===== src/rtl/stage_to_buffer_bb_pkg.sv =====
// Shared types for the stage-memory to buffer_BB drain block.
package stage_to_buffer_bb_pkg;

    typedef enum logic [1:0] {
        ST_IDLE = 2'd0,
        ST_RUN  = 2'd1,
        ST_DONE = 2'd2
    } state_e;

    // Frame counters need one extra bit so that N itself is representable.
    function automatic int cnt_width(input int log_n);
        return log_n + 1;
    endfunction

endpackage


===== src/rtl/stage_to_buffer_bb_if.sv =====
// Stage-memory read port plus FIFO write port, grouped as one bus.
interface stage_to_buffer_bb_if #(
    parameter int LOG_N  = 3,
    parameter int WIDTH  = 32,
    parameter int MWIDTH = 1
);
    logic [LOG_N-1:0]        addr;
    logic [WIDTH-1:0]        in_data;
    logic                    out_mread;
    logic [MWIDTH-1:0]       in_m;
    logic                    write_full;
    logic                    write_strobe;
    logic [WIDTH+MWIDTH-1:0] write_data;

    modport master (
        output addr, out_mread, write_strobe, write_data,
        input  in_data, in_m, write_full
    );

    modport slave (
        input  addr, out_mread, write_strobe, write_data,
        output in_data, in_m, write_full
    );
endinterface


===== src/rtl/stage_to_buffer_bb_bit_reverse.sv =====
// Combinational bit reversal of a read index.
module stage_to_buffer_bb_bit_reverse #(
    parameter int W = 3
) (
    input  logic [W-1:0] in_i,
    output logic [W-1:0] out_o
);
    for (genvar i = 0; i < W; i++) begin : g_bit
        assign out_o[i] = in_i[W-1-i];
    end
endmodule


===== src/rtl/stage_to_buffer_bb.sv =====
// Drains one FFT stage memory frame into a buffer_BB FIFO, honouring write_full
// through a single-entry hold register.
module stage_to_buffer_bb
    import stage_to_buffer_bb_pkg::*;
#(
    parameter int N      = 8,
    parameter int LOG_N  = 3,
    parameter int WIDTH  = 32,
    parameter int MWIDTH = 1,
    parameter int BITREV = 1
) (
    input  logic                  clk,
    input  logic                  rst_n,
    input  logic                  start_i,
    stage_to_buffer_bb_if.master  bus,
    output logic                  active_o,
    output logic                  finished_o,
    output logic                  error_o
);
    localparam int              CW  = cnt_width(LOG_N);
    localparam logic [CW-1:0]   N_C = CW'(N);

    state_e                  state_q, state_d;
    logic [CW-1:0]           rd_cnt_q, rd_cnt_d;
    logic [CW-1:0]           wr_cnt_q, wr_cnt_d;
    logic [LOG_N-1:0]        addr_q;
    logic [LOG_N-1:0]        rd_lin, rd_addr;
    logic                    ret_vld_q;
    logic                    hold_vld_q, hold_vld_d;
    logic [WIDTH+MWIDTH-1:0] hold_q, hold_d;
    logic                    error_q, error_d;
    logic                    issue;
    logic                    push;

    assign rd_lin = rd_cnt_q[LOG_N-1:0];

    if (BITREV != 0) begin : g_bitrev
        stage_to_buffer_bb_bit_reverse #(.W(LOG_N)) u_bitrev (
            .in_i  (rd_lin),
            .out_o (rd_addr)
        );
    end else begin : g_linear
        assign rd_addr = rd_lin;
    end

    always_comb begin
        state_d          = state_q;
        rd_cnt_d         = rd_cnt_q;
        wr_cnt_d         = wr_cnt_q;
        hold_vld_d       = hold_vld_q;
        hold_d           = hold_q;
        error_d          = error_q;
        issue            = 1'b0;
        push             = 1'b0;
        bus.addr         = addr_q;
        bus.out_mread    = 1'b0;
        bus.write_strobe = 1'b0;
        bus.write_data   = '0;
        active_o         = 1'b0;
        finished_o       = 1'b0;

        if (hold_vld_q && !bus.write_full) begin
            push             = 1'b1;
            bus.write_strobe = 1'b1;
            bus.write_data   = hold_q;
            hold_vld_d       = 1'b0;
        end

        if (ret_vld_q) begin
            if (!bus.write_full) begin
                push             = 1'b1;
                bus.write_strobe = 1'b1;
                bus.write_data   = {bus.in_data, bus.in_m};
            end else begin
                hold_vld_d = 1'b1;
                hold_d     = {bus.in_data, bus.in_m};
            end
        end

        if (hold_vld_q && ret_vld_q && bus.write_full) begin
            error_d = 1'b1;
        end

        if (push) begin
            wr_cnt_d = wr_cnt_q + CW'(1);
        end

        unique case (state_q)
            ST_IDLE: begin
                if (start_i) begin
                    state_d  = ST_RUN;
                    rd_cnt_d = '0;
                    wr_cnt_d = '0;
                end
            end
            ST_RUN: begin
                active_o = 1'b1;
                if (start_i) begin
                    error_d = 1'b1;
                end
                // A valid hold always drains when write_full is low, so it never blocks issue here.
                issue = (rd_cnt_q < N_C) && !bus.write_full;
                if (issue) begin
                    bus.addr      = rd_addr;
                    bus.out_mread = 1'b1;
                    rd_cnt_d      = rd_cnt_q + CW'(1);
                end
                if (push && (wr_cnt_q == N_C - CW'(1))) begin
                    state_d = ST_DONE;
                end
            end
            ST_DONE: begin
                finished_o = 1'b1;
                if (start_i) begin
                    state_d  = ST_RUN;
                    rd_cnt_d = '0;
                    wr_cnt_d = '0;
                end else begin
                    state_d = ST_IDLE;
                end
            end
            default: state_d = ST_IDLE;
        endcase
    end

    always_ff @(posedge clk or negedge rst_n) begin
        if (!rst_n) begin
            state_q    <= ST_IDLE;
            rd_cnt_q   <= '0;
            wr_cnt_q   <= '0;
            addr_q     <= '0;
            ret_vld_q  <= 1'b0;
            hold_vld_q <= 1'b0;
            hold_q     <= '0;
            error_q    <= 1'b0;
        end else begin
            state_q    <= state_d;
            rd_cnt_q   <= rd_cnt_d;
            wr_cnt_q   <= wr_cnt_d;
            addr_q     <= bus.addr;
            ret_vld_q  <= issue;
            hold_vld_q <= hold_vld_d;
            hold_q     <= hold_d;
            error_q    <= error_d;
        end
    end

    assign error_o = error_q;

    // Issue is gated by write_full, so a return can never land on a full hold.
    a_no_hold_overrun: assert property (@(posedge clk) disable iff (!rst_n)
        !(hold_vld_q && ret_vld_q && bus.write_full));

endmodule


===== src/flat_wrapper.sv =====
// flat-port wrapper written by rule: the top's interface ports become plain ports
module stage_to_buffer_bb_flat import stage_to_buffer_bb_pkg::*;
#(
    parameter int N      = 8,
    parameter int LOG_N  = 3,
    parameter int WIDTH  = 32,
    parameter int MWIDTH = 1,
    parameter int BITREV = 1
)
  (clk, rst_n, start_i, active_o, finished_o, error_o, bus_addr, bus_out_mread, bus_write_strobe, bus_write_data, bus_in_data, bus_in_m, bus_write_full);
  stage_to_buffer_bb_if #(.LOG_N(LOG_N), .WIDTH(WIDTH), .MWIDTH(MWIDTH)) bus_i ();
  input  logic clk;
  input  logic rst_n;
  input  logic start_i;
  output logic active_o;
  output logic finished_o;
  output logic error_o;
  output wire logic [$bits(bus_i.addr)-1:0] bus_addr;
  output wire logic [$bits(bus_i.out_mread)-1:0] bus_out_mread;
  output wire logic [$bits(bus_i.write_strobe)-1:0] bus_write_strobe;
  output wire logic [$bits(bus_i.write_data)-1:0] bus_write_data;
  input wire logic [$bits(bus_i.in_data)-1:0] bus_in_data;
  input wire logic [$bits(bus_i.in_m)-1:0] bus_in_m;
  input wire logic [$bits(bus_i.write_full)-1:0] bus_write_full;
  assign bus_addr = bus_i.addr;
  assign bus_out_mread = bus_i.out_mread;
  assign bus_write_strobe = bus_i.write_strobe;
  assign bus_write_data = bus_i.write_data;
  assign bus_i.in_data = bus_in_data;
  assign bus_i.in_m = bus_in_m;
  assign bus_i.write_full = bus_write_full;
  stage_to_buffer_bb #(.N(N), .LOG_N(LOG_N), .WIDTH(WIDTH), .MWIDTH(MWIDTH), .BITREV(BITREV)) u_core (.clk(clk), .rst_n(rst_n), .start_i(start_i), .bus(bus_i), .active_o(active_o), .finished_o(finished_o), .error_o(error_o));
endmodule

===== config.mk =====
export PLATFORM = asap7
export DESIGN_NAME = stage_to_buffer_bb_flat
export DESIGN_NICKNAME = d
export VERILOG_FILES = /design/src/rtl/stage_to_buffer_bb_pkg.sv /design/src/rtl/stage_to_buffer_bb_if.sv /design/src/rtl/stage_to_buffer_bb_bit_reverse.sv /design/src/rtl/stage_to_buffer_bb.sv /design/src/flat_wrapper.sv
export SDC_FILE = /design/constraint.sdc
export NUM_CORES = 1
export LEC_CHECK = 0
export ABC_AREA = 0
export BUFFER_PORTS_ARGS = -buffer_cell BUFx3_ASAP7_75t_R
export CORE_ASPECT_RATIO = 0.8
export CORE_MARGIN = 1
export CORE_UTILIZATION = 57
export CORNER = BC
export CTS_BUF_LIST = BUFx4_ASAP7_75t_R BUFx8_ASAP7_75t_R BUFx16f_ASAP7_75t_R
export DETAILED_ROUTE_END_ITERATION = 8
export PLACE_DENSITY = 0.86
export SYNTH_ARGS = -nofsm -noshare
export SYNTH_HDL_FRONTEND = slang
export SYNTH_SLANG_ARGS = --single-unit

===== constraint.sdc =====
# times in ps, capacitances in fF
create_clock -name clk -period 490 [get_ports clk]
set_input_delay 49 -clock clk [delete_from_list [all_inputs] [get_ports clk]]
set_output_delay 49 -clock clk [all_outputs]
set_load 0.5 [all_outputs]

==> reports/qor.csv, run 1 <==
metric;value;unit
crit end category;output pin;
Post CTS Setup Buffer Count;0;
clock root cell;BUFx4;
CP cell instances;INVx1 > OR4x1 > INVx8 > AND2x2 > AOI21x1 > BUFx3;
Switching Fraction;34.0;%
ys flop type;DFFASRHQNx1;
share of Yosys cell area claimed by the top area cell type;51.0;%
setup TNS;0;ps
Antenna Violating Nets Remaining;0;
Nets;409;
RSZ-0062 raised after global routing;false;
maximum clock rate;3.56;GHz
Final GP Congestion;0.571;
Hold Crit Class;in2async;
I/O pins;78;
Syn Inst Count;259;
Crit path max-delay family;simple AND/OR/NAND/NOR gates;
Min Clock Period, post-route;281;ps
starting density of the core;58.2;%
most frequent cells after synthesis;DFFASRHQNx1, INVx1, AND3x1;
die area;100;µm²
Die Y;9.15;µm
Diodes inserted;0;
routed wl M4;100;µm
Vias per Instance;7.01;
CTS Buf Count;5;
final setup vio count;0;
clock share of power;12.3;%
worst vdd ir;0.00300;V
Pleak;22.5;nW
crit-path max cell delay;56;ps
layout cell share with drive strength beyond 1;29.0;%
CP startpoint kind;register;
dpl hpwl;533;µm
fraction of registers with async set/reset;100;%
# clock sinks;49;
synthesized area;36.4;µm²
total routed wirelength;751;µm
status;finished, final reports clean;
post-synthesis sequential area ratio;51.0;%
synth top area cells;DFFASRHQNx1, AO32x1, AND3x1;
max_cap viols;0;
Worst path slowest cell;OR4x1;
CTS tree;built;
CP Class;reg2out;
Avg WL per Cell;1.77;µm
CTS Hold Buffers Added;0;
# DRC;0;
number of synthesized register bits;49;
global-route wire length before repair;1200;µm
Synth Area per Inst;0.141;µm²
Worst EP required;441;ps
Core Box Area;62.5;µm²
synth unique cells;24;
Comb power frac;43.1;%
Iteration-0 DRC Markers;116;
M2 WL;244;µm
clock slew at reported path FFs;20;ps
fin. max-slew vios;0;
Slew HR;47.9;%
final hold vios;0;
Psw;0.210;mW
worst slew pin tran;167;ps
vias in the first global route;2652;
post-place setup slack;217;ps
setup ws final;209;ps
worst skew pair latency;43;ps
Die W;10.9;µm
M3 wire length;354;µm
Clock Path Buffers;2;
worst-path fanout max;8;
largest net degree at the start of global routing;67;
top-count cell post-synth;DFFASRHQNx1;
GRT Overall Usage;9.04;%
Worst Skew;2.39;ps
GR Overflow Total;0;
area leader, netlist;DFFASRHQNx1;
detailed-route via count;2979;
CTS HTree Levels;2;
Tcrit/Tclk final;57.4;%
row count;26;
Bufs and invs on worst path;3;
critical path arrival;232;ps
port bufs;77;
total power;0.617;mW
PwrDens;13400;nW/µm²
drt first pass iters;4;
Synth Warn #;1;
Internal;0.407;mW
area added between synthesis and finish;26.3;%
Reg power frac;44.6;%
post-CTS resize count;0;
[power by group through the flow]
stage / sequential [mW] / combinational (mW) / clock (mW)
2_1_floorplan: 0.275 / 0.200 / 0
6_report: 0.275 / 0.266 / 0.0759
4_1_cts: 0.275 / 0.265 / 0.0766
5_1_grt: 0.278 / 0.277 / 0.0806
3_3_place_gp: 0.278 / 0.259 / 0
3_5_place_dp: 0.280 / 0.263 / 0
[worst register-to-register path, stage by stage (launching register included)]
cell and delay [ps]:
DFFASRHQNx1 52, INVx1 17, OR4x1 56, INVx8 17, AND5x1 32, AO21x2 13
[state kept, by name (all words and copies together) (netlist names)]
register           flops
u_core.rd_cnt_q        4
u_core.hold_vld_q      1
u_core.wr_cnt_q        4
u_core.error_o         1
u_core.addr_q          3
u_core.ret_vld_q       1
u_core.state_q         2
u_core.hold_q         33
[stage by stage]
| stage | area (µm²) | util (%) | hold WS, ps | std cells |
|---|---|---|---|---|
| after floorplan | 38.5 | - | 32.1 | 307 |
| after global placement | 45.3 | 72.4 | 37.2 | 417 |
| after detailed placement | 45.3 | 72.4 | 38.3 | 417 |
| after CTS | 46.0 | 73.5 | 19.9 | 425 |
| after global routing | 46.0 | 73.5 | 14.3 | 425 |
| final | 46.0 | 73.5 | 14.2 | 425 |
[routing by layer]
layer	vias up	track usage, %	part of all wire (%)
M7	-	0	0
M4	59	3.10	13
M1	1084	-	-
M3	286	16.4	47
M5	0	4.76	6.9
M6	0	0	0
M2	1550	20.5	32
[layout by cell type (no fill, tap or decap), drive strengths merged]
cell type  count
AND2           8
AND3          36
AND5           2
AO21          34
AO221          1
AO32          33
AOI21          2
BUF           84
DFFASRHQN     49
INV           48
NAND2          4
NOR2           2
OA21           6
OAI21          3
OR2            2
OR3            6
OR4            2
TIEHI         49
XNOR2          1
XOR2           1
[cell families (layout without fill, tap and decap cells)]
kind of cell | count (synthesis) | in the layout | synth area share, %
AO/OA/AOI/OAI | 79 | 79 | 22.5
other | 1 | 49 | 0.120
AND/OR/NAND/NOR | 62 | 62 | 15.2
XOR/XNOR | 2 | 2 | 0.921
flip-flops | 49 | 49 | 51.0
buffers and inverters | 66 | 132 | 10.3
[cell type report]
class                           count  area, µm²
Sequential cell                    49       18.6
Fill cell                         314       16.6
Multi-Input combinational cell    143       14.1
Timing Repair Buffer               79       6.91
Tie cell                           49       2.14
Inverter                           45       2.07
Tap cell                           52       1.52
Clock buffer                        5      0.510
Clock inverter                      3      0.204
[worst paths after layout]
| check | end | depth (start not counted) | from | slack [ps] |
|---|---|---|---|---|
| worst max-delay path | bus_addr[2] | 6 | u_core.state_q[1] | 209 |
| worst min-delay path | u_core.wr_cnt_q[3] | 1 | rst_n | 14 |
| worst max register to register | u_core.rd_cnt_q[2] | 5 | u_core.state_q[1] | 290 |
| worst min register to register | u_core.addr_q[1] | 1 | u_core.addr_q[1] | 38 |
| max in group asynchronous | u_core.hold_q[18] | 1 | rst_n | 446 |
| min in group clk | u_core.error_o | 2 | start_i | 20 |
Note: power is estimated with default switching activity, not from simulation.
==> run 2, diff against run 1 <==
--- a/config.mk
+++ b/config.mk
@@ -9,11 +9,11 @@
 export BUFFER_PORTS_ARGS = -buffer_cell BUFx3_ASAP7_75t_R
 export CORE_ASPECT_RATIO = 0.8
 export CORE_MARGIN = 1
-export CORE_UTILIZATION = 57
+export CORE_UTILIZATION = 53
 export CORNER = BC
 export CTS_BUF_LIST = BUFx4_ASAP7_75t_R BUFx8_ASAP7_75t_R BUFx16f_ASAP7_75t_R
 export DETAILED_ROUTE_END_ITERATION = 8
-export PLACE_DENSITY = 0.86
+export PLACE_DENSITY = 0.81
 export SYNTH_ARGS = -nofsm -noshare
 export SYNTH_HDL_FRONTEND = slang
 export SYNTH_SLANG_ARGS = --single-unit
==> constraint.sdc (replaced) <==
# times in ps, capacitances in fF
create_clock -name clk -period 290 [get_ports clk]
set_input_delay 29 -clock clk [delete_from_list [all_inputs] [get_ports clk]]
set_output_delay 29 -clock clk [all_outputs]
set_load 0.5 [all_outputs]
==> reports/qor.csv, run 2 (same netlist as run 1, synthesis figures left out) <==
metric;value;unit;change
clock root cell;BUFx4;;unchanged
# fillers;384;;was 314
Pleak;22.8;nW;was 22.5 nW
total routed wirelength;741;µm;was 751 µm
worst skew pair latency;43;ps;about the same
max_cap viols;0;;unchanged
row count;27;;was 26
largest net degree at the start of global routing;67;;unchanged
hold_ws;-3.61;ps;was 14.2 ps
Die W;11.3;µm;was 10.9 µm
Nets;410;;was 409
layout cell share with drive strength beyond 1;29.0;%;unchanged
most frequent cells in the layout;BUFx3, DFFASRHQNx1, TIEHIx1;;unchanged
GRT busiest layer;M2;;unchanged
Crit path max-delay family;buffers and inverters;;was simple AND/OR/NAND/NOR gates
CTS Buf Count;5;;unchanged
area added between synthesis and finish;27.0;%;was 26.3%
grt M4 use;3.09;%;was 3.10%
final hold vios;5;;was 0
dpl hpwl;530;µm;was 533 µm
Clock Path Buffers;2;;unchanged
starting density of the core;54.1;%;was 58.2%
Iteration-0 DRC Markers;103;;was 116
# clock sinks;49;;unchanged
largest reg by FF count;u_core.hold_q;;unchanged
Worst path slowest cell;DFFASRHQNx1;;was OR4x1
CP Class;reg2out;;unchanged
total power;1.05;mW;was 0.617 mW
placed insts;420;;was 417
Tcrit/Tclk final;91.0;%;
Crit path top cell by count;BUFx3;;
maximum clock rate;3.79;GHz;
Finished Layout Cells;427;;was 425
CP startpoint kind;register;;unchanged
Worst Reg-to-Reg Cells;4;;was 5
RR Endpoint;u_core.hold_q[9];;was u_core.rd_cnt_q[2]
crit-path max cell delay;54;ps;was 56 ps
GR Overflow Total;0;;unchanged
M2 Use GR;20.6;%;was 20.5%
PwrDens;22800;nW/µm²;was 13400 nW/µm²
Reg area;18.6;µm²;unchanged
final setup vio count;0;;unchanged
detailed-route via count;2908;;was 2979
worst slew pin tran;142;ps;was 167 ps
port bufs;77;;unchanged
Bufs and invs on worst path;3;;unchanged
M3 wire length;358;µm;was 354 µm
# DRC;0;;unchanged
commonest non-fill, non-tap cell in the layout;BUFx3;;unchanged
worst-path fanout max;66;;was 8
post-place setup slack;56.2;ps;was 217 ps
area of the multi-input gates;14.1;µm²;unchanged
drt first pass iters;4;;unchanged
Slew HR;55.8;%;was 47.9%
setup ws final;26.2;ps;was 209 ps
global-route wire length before repair;1260;µm;was 1200 µm
post-CTS resize count;0;;unchanged
routed wl M4;97;µm;was 100 µm
Final GP Congestion;0.567;;was 0.571
fin. max-slew vios;0;;unchanged
Core Box Area;67.3;µm²;was 62.5 µm²
Worst Skew;2.63;ps;was 2.39 ps
Post CTS Setup Buffer Count;0;;unchanged
Die Y;9.41;µm;was 9.15 µm
worst reg2reg startpoint;u_core.ret_vld_q;;was u_core.state_q[1]
CTS tree;built;;unchanged
Worst EP required;261;ps;was 441 ps
GRT Overall Usage;8.99;%;was 9.04%
Vias per Instance;6.81;;was 7.01
setup TNS;0;ps;unchanged
critical path arrival;235;ps;was 232 ps
Hold Crit Class;in2async;;unchanged
RSZ-0062 raised after global routing;false;;unchanged
crit end category;output pin;;unchanged
M3 usage;17.1;%;was 16.4%
I/O pins;78;;unchanged
clock slew at reported path FFs;19;ps;was 20 ps
status;complete, but fails checks;;was finished, final reports clean
die area;106;µm²;was 100 µm²
Min Clock Period, post-route;264;ps;
failing checks;hold timing;;
Largest regs;u_core.hold_q x33, u_core.rd_cnt_q x4, u_core.wr_cnt_q x4;;unchanged
CTS HTree Levels;2;;unchanged
Antenna Violating Nets Remaining;0;;unchanged
Avg WL per Cell;1.74;µm;was 1.77 µm
number of flip-flops in the largest register;33;;unchanged
vias in the first global route;2817;;was 2652
worst vdd ir;0.00678;V;was 0.00300 V
CTS Hold Buffers Added;0;;unchanged
M2 WL;246;µm;was 244 µm
Diodes inserted;0;;unchanged
flop2flop setup slack;87;ps;was 290 ps
CP cell instances;INVx1 > BUFx3 > AO32x1 > BUFx3;;was INVx1 > OR4x1 > INVx8 > AND2x2 > AOI21x1 > BUFx3
## run 2: changes by cell type in the layout (fill, tap and decap cells not counted), sizes merged
cell / previous run / this run
INV: 48 / 45
BUF: 84 / 87
## run 2: worst max path at each step
| stage | from | cells past startpoint | to | slack (ps) |
|---|---|---|---|---|
| 5_1_grt | u_core.hold_vld_q | 4 | bus_write_data[21] | 23 |
| 4_1_cts | u_core.state_q[1] | 6 | bus_addr[2] | 36 |
| 3_5_place_dp | bus_write_full | 5 | bus_write_data[2] | 56 |
| 2_1_floorplan | u_core.state_q[1] | 6 | u_core.rd_cnt_q[2] | 124 |
| 6_report | u_core.ret_vld_q | 4 | bus_write_data[7] | 26 |
| 3_3_place_gp | bus_write_full | 5 | bus_write_data[19] | 57 |
## run 2: cell type report
cell class	instances	area share (%)
clock buffers	7	1.70
inverters	45	4.48
multi-input cells	143	30.4
flip-flops and latches	49	40.2
well taps	54	3.40
tie cells	49	4.63
repair buffers	80	15.3
## run 2: worst reg2reg max path, stage delays in order, from the launching register on
cell	delay, ps
DFFASRHQNx1	54
INVx1	16
BUFx3	44
AND3x1	64
AO21x1	13
## run 2: metrics by stage
stage          utilization [%]  instance area [µm²]
2_1_floorplan                -                 38.5
3_3_place_gp              67.6                 45.5
3_5_place_dp              67.6                 45.5
4_1_cts                   68.7                 46.3
5_1_grt                   68.7                 46.3
6_report                  68.7                 46.3
## run 2: power breakdown
group	internal [mW]	total (mW)	switching [mW]
Sequential	0.408	0.464	0.0562
Clock	0.0652	0.141	0.0757
Combinational	0.235	0.450	0.214
## run 2: layer usage
layer | share of wire, % | vias up
M1 | - | 1084
M2 | 33 | 1534
M3 | 48 | 236
M4 | 13 | 54
M5 | 5.3 | 0
M6 | 0 | 0
M7 | 0 | -
==> run 3, diff against run 2 <==
--- a/config.mk
+++ b/config.mk
@@ -9,11 +9,12 @@
 export BUFFER_PORTS_ARGS = -buffer_cell BUFx3_ASAP7_75t_R
 export CORE_ASPECT_RATIO = 0.8
 export CORE_MARGIN = 1
-export CORE_UTILIZATION = 53
+export CORE_UTILIZATION = 48
 export CORNER = BC
 export CTS_BUF_LIST = BUFx4_ASAP7_75t_R BUFx8_ASAP7_75t_R BUFx16f_ASAP7_75t_R
 export DETAILED_ROUTE_END_ITERATION = 8
-export PLACE_DENSITY = 0.81
+export PLACE_DENSITY = 0.78
+export RECOVER_POWER = 25
 export SYNTH_ARGS = -nofsm -noshare
 export SYNTH_HDL_FRONTEND = slang
 export SYNTH_SLANG_ARGS = --single-unit
==> constraint.sdc (replaced) <==
# times in ps, capacitances in fF
create_clock -name clk -period 240 [get_ports clk]
set_input_delay 24 -clock clk [delete_from_list [all_inputs] [get_ports clk]]
set_output_delay 24 -clock clk [all_outputs]
set_load 0.5 [all_outputs]
==> reports/qor.csv, run 3 (same netlist as run 1, synthesis figures left out) <==
metric;value;unit;change
setup ws final;7.53;ps;was 26.2 ps
Worst Skew;2.55;ps;was 2.63 ps
worst reg2reg startpoint;u_core.state_q[1];;was u_core.ret_vld_q
final hold vios;0;;was 5
number of flip-flops in the largest register;33;;unchanged
CTS tree;built;;unchanged
Antenna Violating Nets Remaining;0;;unchanged
Die Y;9.79;µm;was 9.41 µm
largest reg by FF count;u_core.hold_q;;unchanged
critical path arrival;208;ps;was 235 ps
RR Endpoint;u_core.rd_cnt_q[2];;was u_core.hold_q[9]
most frequent cells in the layout;BUFx3, DFFASRHQNx1, TIEHIx1;;unchanged
Psw;0.426;mW;was 0.346 mW
global-route wire length before repair;1300;µm;was 1260 µm
detailed-route via count;3020;;was 2908
Largest regs;u_core.hold_q x33, u_core.rd_cnt_q x4, u_core.wr_cnt_q x4;;unchanged
Comb power frac;42.8;%;was 42.6%
Slew HR;48.6;%;was 55.8%
worst vdd ir;0.00635;V;was 0.00678 V
vias in the first global route;2769;;was 2817
setup TNS;0;ps;unchanged
die area;115;µm²;was 106 µm²
Min Clock Period, post-route;232;ps;
M2 Use GR;20.2;%;was 20.6%
crit end category;output pin;;unchanged
Worst EP required;216;ps;was 261 ps
Vias per Instance;6.83;;was 6.81
Worst Hold End;u_core.hold_q[27];;
clock share of power;14.2;%;was 13.4%
CP Class;reg2out;;unchanged
Avg WL per Cell;1.79;µm;was 1.74 µm
hold_ws;0.822;ps;was -3.61 ps
Diodes inserted;0;;unchanged
Tcrit/Tclk final;96.9;%;
Die W;11.7;µm;was 11.3 µm
worst hold path cell count;3;;
Clock Path Buffers;2;;unchanged
Nets;422;;was 410
Pleak;23.7;nW;was 22.8 nW
starting density of the core;49.8;%;was 54.1%
layout cell share with drive strength beyond 1;31.6;%;was 29.0%
grt M4 use;2.50;%;was 3.09%
Worst Reg-to-Reg Cells;5;;was 4
fin. max-slew vios;0;;unchanged
status;finished, final reports clean;;was complete, but fails checks
clock root cell;BUFx4;;unchanged
worst-path fanout max;40;;was 66
drt first pass iters;4;;unchanged
port bufs;77;;unchanged
M3 usage;16.1;%;was 17.1%
dpl hpwl;555;µm;was 530 µm
GR Overflow Total;0;;unchanged
Iteration-0 DRC Markers;76;;was 103
RSZ-0062 raised after global routing;false;;unchanged
# DRC;0;;unchanged
# clock sinks;49;;unchanged
post-place setup slack;42.3;ps;was 56.2 ps
worst slew pin tran;164;ps;was 142 ps
row count;28;;was 27
GRT Overall Usage;8.60;%;was 8.99%
area added between synthesis and finish;30.3;%;was 27.0%
Hold Crit Class;in2reg;;was in2async
total routed wirelength;792;µm;was 741 µm
Reg power frac;43.0;%;was 44.0%
CTS HTree Levels;2;;unchanged
Internal;0.877;mW;was 0.709 mW
commonest non-fill, non-tap cell in the layout;BUFx3;;unchanged
# fillers;405;;was 384
final setup vio count;0;;unchanged
CP startpoint kind;register;;unchanged
Core Box Area;73.1;µm²;was 67.3 µm²
hold path startpoint;bus_in_data[26];;
flop2flop setup slack;62;ps;was 87 ps
clock slew at reported path FFs;21;ps;was 19 ps
Final GP Congestion;0.550;;was 0.567
GRT busiest layer;M2;;unchanged
worst skew pair latency;43;ps;about the same
maximum clock rate;4.30;GHz;
largest net degree at the start of global routing;50;;was 67
CTS Buf Count;5;;unchanged
PwrDens;27500;nW/µm²;was 22800 nW/µm²
I/O pins;78;;unchanged
Switching Fraction;32.7;%;was 32.8%
max_cap viols;0;;unchanged
-- run 3: per-layer routing --
metal / up-vias / share of wire, % / wire length, µm
M7: - / 0 / 0
M2: 1600 / 36 / 286
M4: 61 / 11 / 85
M6: 0 / 0 / 0
M5: 2 / 6.4 / 51
M3: 247 / 47 / 369
M1: 1110 / - / -
-- run 3: worst max-delay path by stage --
| stage | from | end | depth (start not counted) |
|---|---|---|---|
| 2_1_floorplan | u_core.state_q[1] | u_core.rd_cnt_q[2] | 6 |
| 6_report | u_core.ret_vld_q | bus_write_data[4] | 4 |
| 4_1_cts | u_core.state_q[1] | bus_addr[2] | 6 |
| 5_1_grt | u_core.ret_vld_q | bus_write_data[4] | 4 |
| 3_5_place_dp | u_core.state_q[1] | bus_addr[2] | 6 |
| 3_3_place_gp | u_core.state_q[1] | bus_addr[2] | 6 |
-- run 3: worst max-delay path, cell delays in order, from the launching register on --
cell and delay, ps:
DFFASRHQNx1 54, INVx1 18, BUFx4 36, AO32x1 29, BUFx3 13
-- run 3: area by class of cell --
cell class	count	area, µm²	share of cell area (%)
clock inverter	1	0.0583	0.123
tap	56	1.63	3.44
multi-input combinational	143	14.1	29.7
tie	49	2.14	4.52
clock buffer	7	0.860	1.81
sequential	49	18.6	39.2
inverter	45	2.07	4.36
timing repair buffer	92	8.03	16.9
-- run 3: power by group through the flow --
stage               Sequential (mW)  Combinational, mW  Clock (mW)
detailed placement            0.570              0.543           0
global placement              0.568              0.540           0
global route                  0.568              0.587       0.195
floorplan                     0.562              0.409           0
CTS                           0.561              0.546       0.188
finish                        0.560              0.557       0.185
-- run 3: what timing repair did --
item | CTS | global route
hold buffers | 3 | 2
setup buffers | 0 | 3
endpoints found under the hold margin | 33 | 2
pin swaps | 0 | 1
setup endpoints to repair | 2 | 15
resized for setup | 1 | 1
-- run 3: metrics by stage --
step / cells / area [µm²] / total power [mW] / util, %
3_5_place_dp: 426 / 45.9 / 1.11 / 62.8
6_report: 442 / 47.4 / 1.30 / 64.9
4_1_cts: 437 / 47.0 / 1.30 / 64.4
2_1_floorplan: 307 / 38.5 / 0.971 / -
5_1_grt: 442 / 47.4 / 1.35 / 64.9
3_3_place_gp: 426 / 45.9 / 1.11 / 62.8
